$ cat src/rtl/fetch_decode_buffer.sv
// Fetch-to-decode instruction buffer.
// A small circular FIFO of {pc, instr} pairs sits between fetch and decode.
// An interrupt FSM can override the decode view with an injected instruction.
// While injecting, the buffered work is held in place.
module fetch_decode_buffer #(
   parameter int          DEPTH    = 2,
   parameter logic [31:0] NOP_WORD = 32'h78000000
) (
   input  logic        clk,
   input  logic        rst,
   input  logic [31:0] if_instr,
   input  logic [31:0] if_pc,
   input  logic        if_done,
   input  logic        stall,
   input  logic        flush,
   input  logic        INT,
   input  logic [31:0] INT_INST,
   output logic [31:0] id_instr,
   output logic [31:0] id_pc,
   output logic        id_valid,
   output logic        if_stall,
   output logic        ACK
);

   localparam int PW = (DEPTH > 1) ? $clog2(DEPTH) : 1;
   localparam int CW = $clog2(DEPTH + 1);
   localparam logic [PW-1:0] PTR_ONE = PW'(1);
   localparam logic [CW-1:0] CNT_ONE = CW'(1);
   localparam logic [CW-1:0] CNT_FULL = CW'(DEPTH);

   typedef enum logic [1:0] {
      IDLE,
      INJECT,
      WAIT_LOW
   } state_t;

   logic [63:0]   r_mem [DEPTH];
   logic [PW-1:0] r_rdPtr;
   logic [PW-1:0] r_wrPtr;
   logic [CW-1:0] r_count;
   state_t        r_state;
   logic          r_ack;

   logic          w_empty;
   logic          w_full;
   logic          w_enq;
   logic          w_deq;
   logic [63:0]   w_head;
   logic [31:0]   w_headPc;

   assign w_empty  = (r_count == '0);
   assign w_full   = (r_count == CNT_FULL);
   assign w_head   = r_mem[r_rdPtr];
   assign w_headPc = w_empty ? 32'h0 : w_head[63:32];

   // Fetch data is dropped while full or flushing; fetch holds if_done until accepted.
   assign w_enq = if_done && !w_full && !flush;

   // The FIFO only drains when it, not the injected instruction, is feeding decode.
   assign w_deq = (r_state != INJECT) && !w_empty && !stall;

   assign if_stall = w_full;
   assign ACK      = r_ack;

   // Entry storage; stale contents are harmless because the pointers and count gate visibility.
   always_ff @(posedge clk) begin
      if (w_enq) begin
         r_mem[r_wrPtr] <= {if_pc, if_instr};
      end
   end

   // Pointer and occupancy bookkeeping; flush wipes everything and wins over enqueue/dequeue.
   always_ff @(posedge clk or posedge rst) begin
      if (rst) begin
         r_rdPtr <= '0;
         r_wrPtr <= '0;
         r_count <= '0;
      end else if (flush) begin
         r_rdPtr <= '0;
         r_wrPtr <= '0;
         r_count <= '0;
      end else begin
         if (w_enq) begin
            r_wrPtr <= r_wrPtr + PTR_ONE;
         end
         if (w_deq) begin
            r_rdPtr <= r_rdPtr + PTR_ONE;
         end
         if (w_enq && !w_deq) begin
            r_count <= r_count + CNT_ONE;
         end else if (!w_enq && w_deq) begin
            r_count <= r_count - CNT_ONE;
         end
      end
   end

   // Interrupt sequencing: inject once per INT assertion, pulse ACK when decode takes it.
   always_ff @(posedge clk or posedge rst) begin
      if (rst) begin
         r_state <= IDLE;
         r_ack   <= 1'b0;
      end else begin
         r_ack <= 1'b0;
         case (r_state)
            IDLE: begin
               if (INT) begin
                  r_state <= INJECT;
               end
            end
            INJECT: begin
               if (!stall) begin
                  r_state <= WAIT_LOW;
                  r_ack   <= 1'b1;
               end
            end
            WAIT_LOW: begin
               if (!INT) begin
                  r_state <= IDLE;
               end
            end
            default: begin
               r_state <= IDLE;
            end
         endcase
      end
   end

   // Decode view: injected instruction overrides the FIFO head, an empty FIFO shows a NOP.
   always_comb begin
      id_instr = NOP_WORD;
      id_pc    = 32'h0;
      id_valid = 1'b0;
      if (r_state == INJECT) begin
         id_instr = INT_INST;
         id_pc    = w_headPc;
         id_valid = 1'b1;
      end else if (!w_empty) begin
         id_instr = w_head[31:0];
         id_pc    = w_head[63:32];
         id_valid = 1'b1;
      end
   end

endmodule
$ cat config.mk
export PLATFORM = asap7
export DESIGN_NAME = fetch_decode_buffer
export DESIGN_NICKNAME = d
export VERILOG_FILES = /design/src/rtl/fetch_decode_buffer.sv
export SDC_FILE = /design/constraint.sdc
export NUM_CORES = 1
export LEC_CHECK = 0
export BUFFER_PORTS_ARGS = -buffer_cell BUFx4_ASAP7_75t_R
export CAP_MARGIN = 10
export CORE_ASPECT_RATIO = 1.1
export CORE_MARGIN = 1.2
export CORE_UTILIZATION = 50
export CORNER = BC
export DETAILED_ROUTE_END_ITERATION = 10
export PLACE_DENSITY = 0.79
export SYNTH_ARGS = -nofsm -noshare
export SYNTH_HDL_FRONTEND = slang
export SYNTH_SLANG_ARGS = --single-unit
$ cat constraint.sdc
# times in ps, capacitances in fF
create_clock -name clk -period 190 [get_ports clk]
set_clock_uncertainty 15 [all_clocks]
set_input_delay 38 -clock clk [delete_from_list [all_inputs] [get_ports clk]]
set_output_delay 38 -clock clk [all_outputs]
set_load 2 [all_outputs]
After elaboration in Yosys (flattened, before gate mapping). Memories as Yosys holds them, arrays and structs flattened. Cells that the tools add are included.

Register bits after elaboration: 7. RAM bits: 128. Output and inout bits: 67. Word-level logic and storage cells: 55. Memories: 1.

Add/sub/neg operators: 4. Equal/unequal tests: 7. Muxes and demuxes: 20. Reductions and logical operators: 18.

Memory list: r_mem (depth 2, width 64, rd ports 1, clocked after memory_dff 0, write ports 1, RTL line 37) `logic [63:0] r_mem [DEPTH];`.

Operators with widths (number): 32-bit two-way mux (3); 2-bit two-way mux (6); 1-bit two-way mux (10); 1-bit logical AND (6); 1-bit logical NOT (6); 2-bit != test, second input constant (3); 2-bit one-hot mux with 3 select lines (1); 2-bit equality test, second input constant (2); 2-bit logical NOT (2); 2-bit nonzero test (2); 3-bit AND reduction (1); 3-bit nonzero test (1); 1-bit adder, second input constant (2); 2-bit by 1-bit adder with 2-bit output, second input constant (1); 2-bit by 1-bit equality test with 1-bit output, second input constant (1); 2-bit by 1-bit != test with 1-bit output, second input constant (1); 2-bit by 1-bit subtractor with 2-bit output, second input constant (1).

Depth between registers and ports, before layout. Gate-level depths: netlist (run 1).

Depth after elaboration: 9. Gate-level depth with buffers: 7. Mapped depth without buffers: 4.

Worst setup path before layout (run 1). Ideal clock, no wire load.

Path kind: register to output. From: register r_state[0]. To: output port id_instr[0]. Arrival time: 161.2 ps. Path slack: -24.2 ps. Cell stages (with the launch flop): 6. Buffers on the path: 1. Cells stage by stage: DFFASRHQNx1 > INVx1 > NAND2x1 > AND2x4 > BUFx2 > AO32x1.

Cells in the longest elaborated chain, start to end: 2.

Ends and longest elaborated chain: start: declaration (RTL line 41) `state_t r_state;`; start signal: assignment (RTL line 100) `r_state <= IDLE;`; start signal: assignment (RTL line 107) `r_state <= INJECT;`; start signal: assignment (RTL line 112) `r_state <= WAIT_LOW;`; 2-bit by 1-bit equality test with 1-bit output (RTL line 133) `if (r_state == INJECT) begin`; 32-bit two-way mux (RTL line 133); end: declaration (RTL line 18) `output logic [31:0] id_instr,`.

Every way passes these cells.

Worst setup path in the final report (run 1).
From: register r_rdPtr. To: output port id_instr[28].

Cells in the longest elaborated chain, start to end: 3.

Ends and longest elaborated chain: start: declaration (RTL line 38) `logic [PW-1:0] r_rdPtr;`; start signal: assignment (RTL line 87) `r_rdPtr <= r_rdPtr + PTR_ONE;`; memory read 2 x 64 bit; 32-bit two-way mux (RTL line 137) `end else if (!w_empty) begin`; 32-bit two-way mux (RTL line 133).

Every way passes these cells.

==> metrics.yaml, run 1 <==
grt_max_degree: 69
syn_inst: 725
wirelength_mm: 2.934
ant_nets: 0
routed-via-count: 8819
p_total_w: 0.005027
max_clock_freq_ghz: 3.759
fill_cells: 703
place.gp.congestion: 0.5513
first_pass_iters: 4
worst_slew_pin_slew_ps: 119.8
top_level_ports: 169
slew_violations: 0
layout.nets: 1199
path_max_fanout: 12
rows: 52
grt_usage_pct: 11.46
drive_above_1_share_pct: 52.16
r2r-start: "r_count[0]"
period_minus_slack_ps: 266.0
hold_violations: 0
synthFlopType: "DFFHQNx1"
setup_viol: 197
worst_slack_ps: -76.04
rsz0062_at_grt: "true"
seq_area_frac_synth_pct: 42.76
start_util_pct: 51.38
async_flop_share_pct: 5.185
ys_types: 24
fin_crit_sh_pct: 140.0
whs_ps: 1.872
critPathCaptureType: "output port"
fin_util_pct: 78.59
diodes: 0
path_class: "flop to output port"
die_y_um: 16.74
syn_area_um2: 93.49
grt_pass1_wl_mm: 3.911
p_leak_nw: 95.97
vias_per_cell: 7.264
status: "finished, violations left"
clkLatencyLatePin_ps: 62
syn2layout_area_growth_pct: 52.96
crit_arrival_ps: 213
peakVddDrop_mv: 12.15
die_area_um2: 258.4
hold_start: "if_instr[16]"
post-place-ws_ps: -18.32
fp.coreArea_um2: 182.0
pwr-share-comb_pct: 40.4
startpoint_type: "flop"
yosysWarnings: 1
io_buffers: 168
clk_pin_slew_ps: 13
cts-root-buf: "BUFx4"
drc: 0
htreeDepth: 4
cts_sinks: 135
maxSlewHeadroom_pct: 62.57
internal-power_w: 0.003441
cap_violations: 0
cts_made_buffers: 17
die_x_um: 15.44
cp.required_ps: 137
seq_power_share_pct: 34.3
switching_power_w: 0.001585
drtIter0Drc: 256
grt_pass1_vias: 8052
cts_buffer_depth: 2
route.detailed.wl_per_inst_um: 2.417
violations: "negative setup slack"
switching_share_pct: 31.54
cts_tree: "done"
crit_start: "r_rdPtr"
ys_seq_elements: 135
syn_avg_cell_area_um2: 0.1289
power_frac_clock_pct: 25.3
min_path_type: "primary input to flop"
powerDensity_nw_per_um2: 35150
hpwl_mm: 1.601
grt-ovfl-total: 0
## logic make-up (layout without fill, tap and decap cells)
| group | Yosys count | after routing | share of synthesized area (%) |
|---|---|---|---|
| compound gates | 276 | 277 | 31.52 |
| simple gates | 173 | 178 | 16.31 |
| buf+inv | 140 | 513 | 9.357 |
| other cells | 1 | 7 | 0.04679 |
| flops | 135 | 135 | 42.76 |
## cells in the mapped netlist (3+ instances only)
cell	count	area [um^2]
DFFHQNx1	128	37.32
NAND2x1	93	8.136
INVx1	74	3.237
OA21x2	73	7.450
AO21x1	68	5.949
OR3x1	67	5.861
AOI21x1	63	7.348
BUFx2	46	3.353
OA211x2	34	3.966
AO32x1	29	3.383
BUFx3	10	0.8748
BUFx6f	8	1.166
DFFASRHQNx1	7	2.654
AND2x2	4	0.3499
AND3x1	4	0.3499
OA22x2	4	0.5832
NOR2x1	3	0.2624
## power by group through the flow
stage	clock (W)	sequential, W	combinational [W]
after floorplan	0	0.00171	0.00113
after global placement	0	0.00173	0.00163
after detailed placement	0	0.00174	0.00165
after CTS	0.00127	0.00171	0.00188
after global routing	0.00131	0.00173	0.00209
final	0.00127	0.00172	0.00203
## sequential cells by signal (all words and copies together) (netlist names)
register,count
r_state,2
r_wrPtr,1
r_mem,128
r_rdPtr,1
ACK,1
r_count,2
## final cells by class
type | instances | area [um^2] | area share (%)
clock buffers | 21 | 4.913 | 3.436
clock inverters | 11 | 0.9623 | 0.6729
inverters | 76 | 3.485 | 2.437
multi-input cells | 455 | 46.77 | 32.71
flip-flops and latches | 135 | 39.98 | 27.96
well taps | 104 | 3.033 | 2.121
tie cells | 7 | 0.3062 | 0.2141
repair buffers | 405 | 43.55 | 30.45
## per-layer routing
layer	vias up	routed length [um]	GRT usage, %	share of wire (%)
M1	3236	-	-	-
M2	4688	983	24.58	34
M3	778	1469	23.67	50
M4	117	368	3.675	13
M5	0	112	3.768	3.8
M6	0	0	0	0
M7	-	0	0	0
## metrics by stage
step                TNS, ps  instance area [um^2]  std cells
detailed placement   -710.2                 113.9        983
global placement     -483.9                 113.9        983
floorplan            -66.44                 94.10        731
finish               -11253                 143.0       1214
global route         -11888                 143.0       1214
CTS                   -5978                 134.7       1167
## worst paths after layout
check	endpoint	slack (ps)	cells past startpoint
min	r_mem[0][16]	2	4
max reg2reg	r_mem[0][44]	-60	11
min reg2reg	r_mem[1][59]	32	2
min in group asynchronous	r_state[1]	2	5
max	id_instr[28]	-76	6
max in group asynchronous	r_wrPtr	141	5
## repair_timing
| item | 4_1_cts | 5_1_grt |
|---|---|---|
| hold endpoints to repair | 142 | 2 |
| pin swaps | 20 | 80 |
| setup buffers | 7 | 24 |
| resized for setup | 99 | 96 |
| setup endpoints to repair | 90 | 194 |
| hold buffers | 136 | 2 |
| gates cloned | 9 | 24 |
## critical path: stages (launching register included)
cell	delay, ps
DFFASRHQNx1	46
BUFx6f	24
BUFx12f	17
NAND2x1	10
OA21x2	18
OA22x2	17
BUFx4f	13
## placed cells by master (no fill, tap or decap), types with 7 or more instances in the layout
cell type | netlist | final
NAND2x2 | 0 | 12
OR3x1 | 67 | 67
AOI21x1 | 63 | 63
DFFASRHQNx1 | 7 | 7
BUFx4 | 0 | 127
BUFx12f | 0 | 23
OA21x2 | 73 | 73
AO21x1 | 68 | 67
OA211x2 | 34 | 34
INVx3 | 0 | 8
DFFHQNx1 | 128 | 128
BUFx2 | 46 | 139
NAND2x1 | 93 | 81
AO32x1 | 29 | 29
AND2x4 | 2 | 8
BUFx6f | 8 | 56
BUFx4f | 0 | 35
INVx1 | 74 | 72
TIEHIx1 | 1 | 7
BUFx10 | 0 | 16
BUFx3 | 10 | 26
Note: power is estimated with default switching activity, not from simulation.
==> inputs of run 2 (changes only) <==
Clock period 190 ps to 230 ps, I/O delays scaled along.
==> metrics.yaml, run 2 (synthesized netlist as in run 1, its figures left out) <==
status: "finished, violations left"
violations: "negative setup slack"
drc: 0  # unchanged
first_pass_iters: 4  # unchanged
worst_slew_pin_slew_ps: 137.6  # +17.88 ps
layout.nets: 1125  # -6.2%
start_util_pct: 51.38  # unchanged
min_path_type: "primary input to flop"
die_y_um: 16.74  # unchanged
crit_arrival_ps: 216  # +3 ps
grt_usage_pct: 11.48  # +0.028 points
fin_setup_tns_ps: -2653  # +8599 ps
fin_crit_sh_pct: 120.5
syn2layout_area_growth_pct: 42.64
cts_made_buffers: 17  # unchanged
seqCellArea_um2: 39.98  # unchanged
grt_pass1_vias: 7917  # -1.7%
post-place-ws_ps: 9.731  # +28.05 ps
path_class: "flop to output port"
slew_violations: 0  # unchanged
wirelength_mm: 2.575  # -12%
path_max_fanout: 33  # +21
drive_above_1_share_pct: 49.32  # -2.8 points
cts_buffer_depth: 2  # unchanged
die_x_um: 15.44  # unchanged
crit_end: "id_pc[25]"
rsz0062_at_grt: "true"
route.detailed.wl_per_inst_um: 2.259  # -6.5%
hpwl_mm: 1.581  # -1.3%
clk_pin_slew_ps: 12  # about the same
die_area_um2: 258.4  # unchanged
cp.required_ps: 169  # +32 ps
maxSlewHeadroom_pct: 56.98  # -5.6 points
routed-via-count: 8329  # -5.6%
setup_viol: 66  # -66%
p_total_w: 0.004136  # -18%
critPathCaptureType: "output port"
diodes: 0  # unchanged
top_level_ports: 169  # unchanged
vias_per_cell: 7.306  # +0.57%
cts-root-buf: "BUFx4"
htreeDepth: 4  # unchanged
fill_cells: 760  # +8.1%
place.gp.congestion: 0.5671  # +2.9%
worst_slack_ps: -47.04  # +29.00 ps
peakVddDrop_mv: 8.899  # -27%
multiInputGateArea_um2: 46.31  # -1.0%
fp.coreArea_um2: 182.0  # unchanged
top_regs: "r_mem: 128 flops, r_count: 2 flops, r_state: 2 flops"
r2r_setup_slack_ps: 1  # +61 ps
ant_nets: 0  # unchanged
drtIter0Drc: 212  # -17%
r2r_cells: 7  # -4
hold_violations: 0  # unchanged
crit_start: "r_count[1]"
cts_tree: "done"
p_leak_nw: 86.97  # -9.4%
startpoint_type: "flop"
cts_sinks: 135  # unchanged
grt_max_degree: 59  # -14%
rows: 52  # unchanged
period_minus_slack_ps: 277.0
largest-register: "r_mem"
io_buffers: 168  # unchanged
largest_reg_flops: 128  # unchanged
grt_pass1_wl_mm: 3.889  # -0.56%
grt-ovfl-total: 0  # unchanged
powerDensity_nw_per_um2: 31020  # -12%
layout_commonest_cell: "DFFHQNx1"
clkLatencyLatePin_ps: 62  # about the same
layout_common_cells: "DFFHQNx1, BUFx4, BUFx2, NAND2x1, OA21x2"
cap_violations: 0  # unchanged
timing.rr.end: "r_mem[0][39]"
max_clock_freq_ghz: 3.610
r2r-start: "r_count[1]"
run 2: cell types whose count changed in the layout (fill, tap and decap cells not counted), moves of 2 or more:
cell / change
AND2x2: +2
AND2x4: -4
BUFx12f: -16
BUFx2: -20
BUFx3: -3
BUFx4f: -9
BUFx6f: -20
INVx3: -5
INVx4: +2
INVx6: -2
NAND2x1: -7
NAND2x2: +7
run 2: worst max-delay path, cell delays in order (launching register included):
cell	delay, ps
DFFASRHQNx1	47
NAND2x1	17
BUFx6f	21
OA211x2	41
BUFx6f	13
run 2: layer usage:
layer	vias to the layer above	routed length, um	GRT usage [%]
M1	3082	-	-
M2	4452	856	24.13
M3	674	1314	24.12
M4	121	296	3.526
M5	0	108	4.003
M6	0	0	0
M7	-	0	0
run 2: cell type report:
class / instances / share of cell area [%]
Multi-Input combinational cell: 451 / 34.73
Sequential cell: 135 / 29.98
Timing Repair Buffer: 335 / 25.41
Clock buffer: 27 / 4.472
Inverter: 76 / 2.580
Tap cell: 104 / 2.274
Clock inverter: 5 / 0.3280
Tie cell: 7 / 0.2296
run 2: worst min path at each step:
stage,from,end,slack [ps],depth (start not counted)
6_report,if_instr[11],r_mem[0][11],2,3
3_3_place_gp,r_mem[1][28],r_mem[1][28],31,2
3_5_place_dp,r_mem[1][34],r_mem[1][34],31,2
5_1_grt,if_instr[11],r_mem[0][11],0.06,3
2_1_floorplan,stall,r_state[1],26,1
4_1_cts,if_instr[22],r_mem[0][22],0.004,3
run 2: power breakdown:
group / switching, W / total, W / internal [W]
logic: 0.000697 / 0.00159 / 0.000893
clock network: 0.000382 / 0.00113 / 0.000744
registers: 0.000167 / 0.00142 / 0.00125
total: 0.00125 / 0.00414 / 0.00289
run 2: metrics by stage:
step                      hold WS [ps]  instances  area [um^2]  util [%]
after floorplan                  25.89        731        93.75         -
after global routing           0.06058       1140        133.3     73.29
after CTS                     0.004122       1119        130.5     71.71
after global placement           30.66        968        111.7     61.36
after detailed placement         30.84        968        111.7     61.36
final                            1.930       1140        133.3     73.29
run 2: what timing repair did:
item | in CTS | in global routing
hold endpoints to repair | 72 | 18
resized for setup | 102 | 33
setup endpoints to repair | 66 | 86
pin swaps | 27 | 11
setup buffers | 11 | 2
hold buffers | 100 | 17
cloned | 8 | 2
==> inputs of run 3 (changes only) <==
Settings changed: BUFFER_PORTS_ARGS -buffer_cell BUFx4_ASAP7_75t_R to -buffer_cell BUFx2_ASAP7_75t_R, SKIP_LAST_GASP set to 1.
==> metrics.yaml, run 3 (synthesized netlist as in run 1, its figures left out) <==
vias_per_cell: 6.945  # -4.9%
clk_pin_slew_ps: 12  # about the same
post-place-ws_ps: 12.22  # +2.493 ps
cts_tree: "done"
worst_slew_pin_slew_ps: 80.14  # -57.50 ps
syn2layout_area_growth_pct: 40.63
startpoint_type: "flop"
fill_cells: 843  # +11%
placed_area_um2: 107.4  # -3.8%
largest-register: "r_mem"
wirelength_mm: 2.417  # -6.1%
htreeDepth: 4  # unchanged
drc: 0  # unchanged
hpwl_mm: 1.452  # -8.2%
p_leak_nw: 84.69  # -2.6%
layout_commonest_cell: "BUFx2"
routed-via-count: 8133  # -2.4%
clkLatencyLatePin_ps: 61  # -2 ps
die_x_um: 15.44  # unchanged
die_y_um: 16.74  # unchanged
placed_cells: 968  # unchanged
first_pass_iters: 4  # unchanged
grt-ovfl-total: 0  # unchanged
rsz0062_at_grt: "true"
top_level_ports: 169  # unchanged
hold_violations: 0  # unchanged
grt_usage_pct: 10.99  # -0.49 points
cts_buffer_depth: 2  # unchanged
cts_sinks: 135  # unchanged
drtIter0Drc: 215  # +1.4%
route.detailed.wl_per_inst_um: 2.064  # -8.6%
fin_crit_sh_pct: 117.4  # -3.1 points
cts_made_buffers: 17  # unchanged
peakVddDrop_mv: 7.670  # -14%
path_class: "flop to output port"
grt_pass1_wl_mm: 3.725  # -4.2%
max_clock_freq_ghz: 3.704  # +2.6%
critPathCaptureType: "output port"
io_buffers: 168  # unchanged
cts-root-buf: "BUFx4"
grt_max_degree: 48  # -19%
grt_pass1_vias: 7645  # -3.4%
min_path_type: "primary input to flop"
setup_viol: 66  # unchanged
rows: 52  # unchanged
largest_reg_flops: 128  # unchanged
fp.coreArea_um2: 182.0  # unchanged
crit_arrival_ps: 209  # -7 ps
whs_ps: 3.887  # +1.957 ps
place.gp.congestion: 0.5659  # -0.21%
drive_above_1_share_pct: 51.64  # +2.3 points
period_minus_slack_ps: 269.9  # -7.095 ps
diodes: 0  # unchanged
layout.nets: 1158  # +2.9%
die_area_um2: 258.4  # unchanged
worst_slack_ps: -39.95  # +7.095 ps
violations: "negative setup slack"
layout_common_cells: "BUFx2, DFFHQNx1, BUFx3, OA21x2, INVx1"
top_regs: "r_mem: 128 flops, r_count: 2 flops, r_state: 2 flops"
status: "finished, violations left"
cap_violations: 0  # unchanged
ant_nets: 0  # unchanged
slew_violations: 0  # unchanged
path_max_fanout: 7  # -79%
powerDensity_nw_per_um2: 29520  # -4.8%
start_util_pct: 51.38  # unchanged
maxSlewHeadroom_pct: 74.95  # +18 points
stdcell_area_um2: 131.5  # -1.4%
layout.cells.non_filler: 1171  # +2.7%
cp.required_ps: 169  # about the same
## run 3: cell count changes in the layout (fill, tap and decap cells not counted), sizes merged
| cell | before | now |
|---|---|---|
| BUF | 362 | 392 |
| AND2 | 8 | 9 |
## run 3: critical path, cell delays in order (launching register included)
cell and delay (ps):
DFFASRHQNx1 45, BUFx6f 18, BUFx12f 15, BUFx12f 15, NAND2x1 6, OA211x2 27
BUFx3 15
## run 3: area by class of cell
cell class	instances	area, um^2	share of cell area, %
multi-input cells	452	47.01	35.75
clock inverters	5	0.3645	0.2773
inverters	76	3.441	2.617
well taps	104	3.033	2.307
flip-flops and latches	135	39.98	30.41
repair buffers	367	32.41	24.65
clock buffers	25	4.928	3.748
tie cells	7	0.3062	0.2329
## run 3: repair_timing
action | in CTS | in global routing
endpoints found under the setup margin | 66 | 188
gates cloned | 8 | 5
endpoints found under the hold margin | 128 | 1
resized for setup | 111 | 60
setup buffers | 21 | 8
hold buffers | 135 | 1
pin swaps | 47 | 40
## run 3: final timing paths
kind,start,to,slack [ps],cells after the start
worst min-delay path,if_done,r_count[1],4,3
worst max register to register,r_count[0],r_mem[0][1],2,8
worst max-delay path,r_rdPtr,id_pc[9],-40,6
min in group asynchronous,rst,r_rdPtr,6,5
max in group asynchronous,rst,r_count[1],154,6
worst min register to register,r_mem[0][12],r_mem[0][12],31,2
## run 3: stage by stage
stage               power, W  TNS (ps)  util, %
CTS                 0.003820     -2969    70.71
floorplan           0.002337         0        -
finish              0.003881     -2384    72.25
detailed placement  0.002640         0    59.02
global route        0.003984     -2790    72.25
global placement    0.002632         0    59.02
## run 3: report_power, final
part	leakage, nW	switching, W	total (W)	internal, W
Clock	4.90	0.000359	0.000960	0.000602
Combinational	59.7	0.000671	0.00150	0.000825
Sequential	20.1	0.000171	0.00142	0.00125
## run 3: per-layer routing
metal | track usage, % | part of all wire [%] | wire (um) | vias to the layer above
M7 | 0 | 0 | 0 | -
M3 | 21.93 | 49 | 1178 | 578
M2 | 24.15 | 35 | 835 | 4294
M4 | 3.093 | 11 | 271 | 114
M6 | 0 | 0 | 0 | 0
M5 | 4.474 | 5.4 | 131 | 0
M1 | - | - | - | 3147
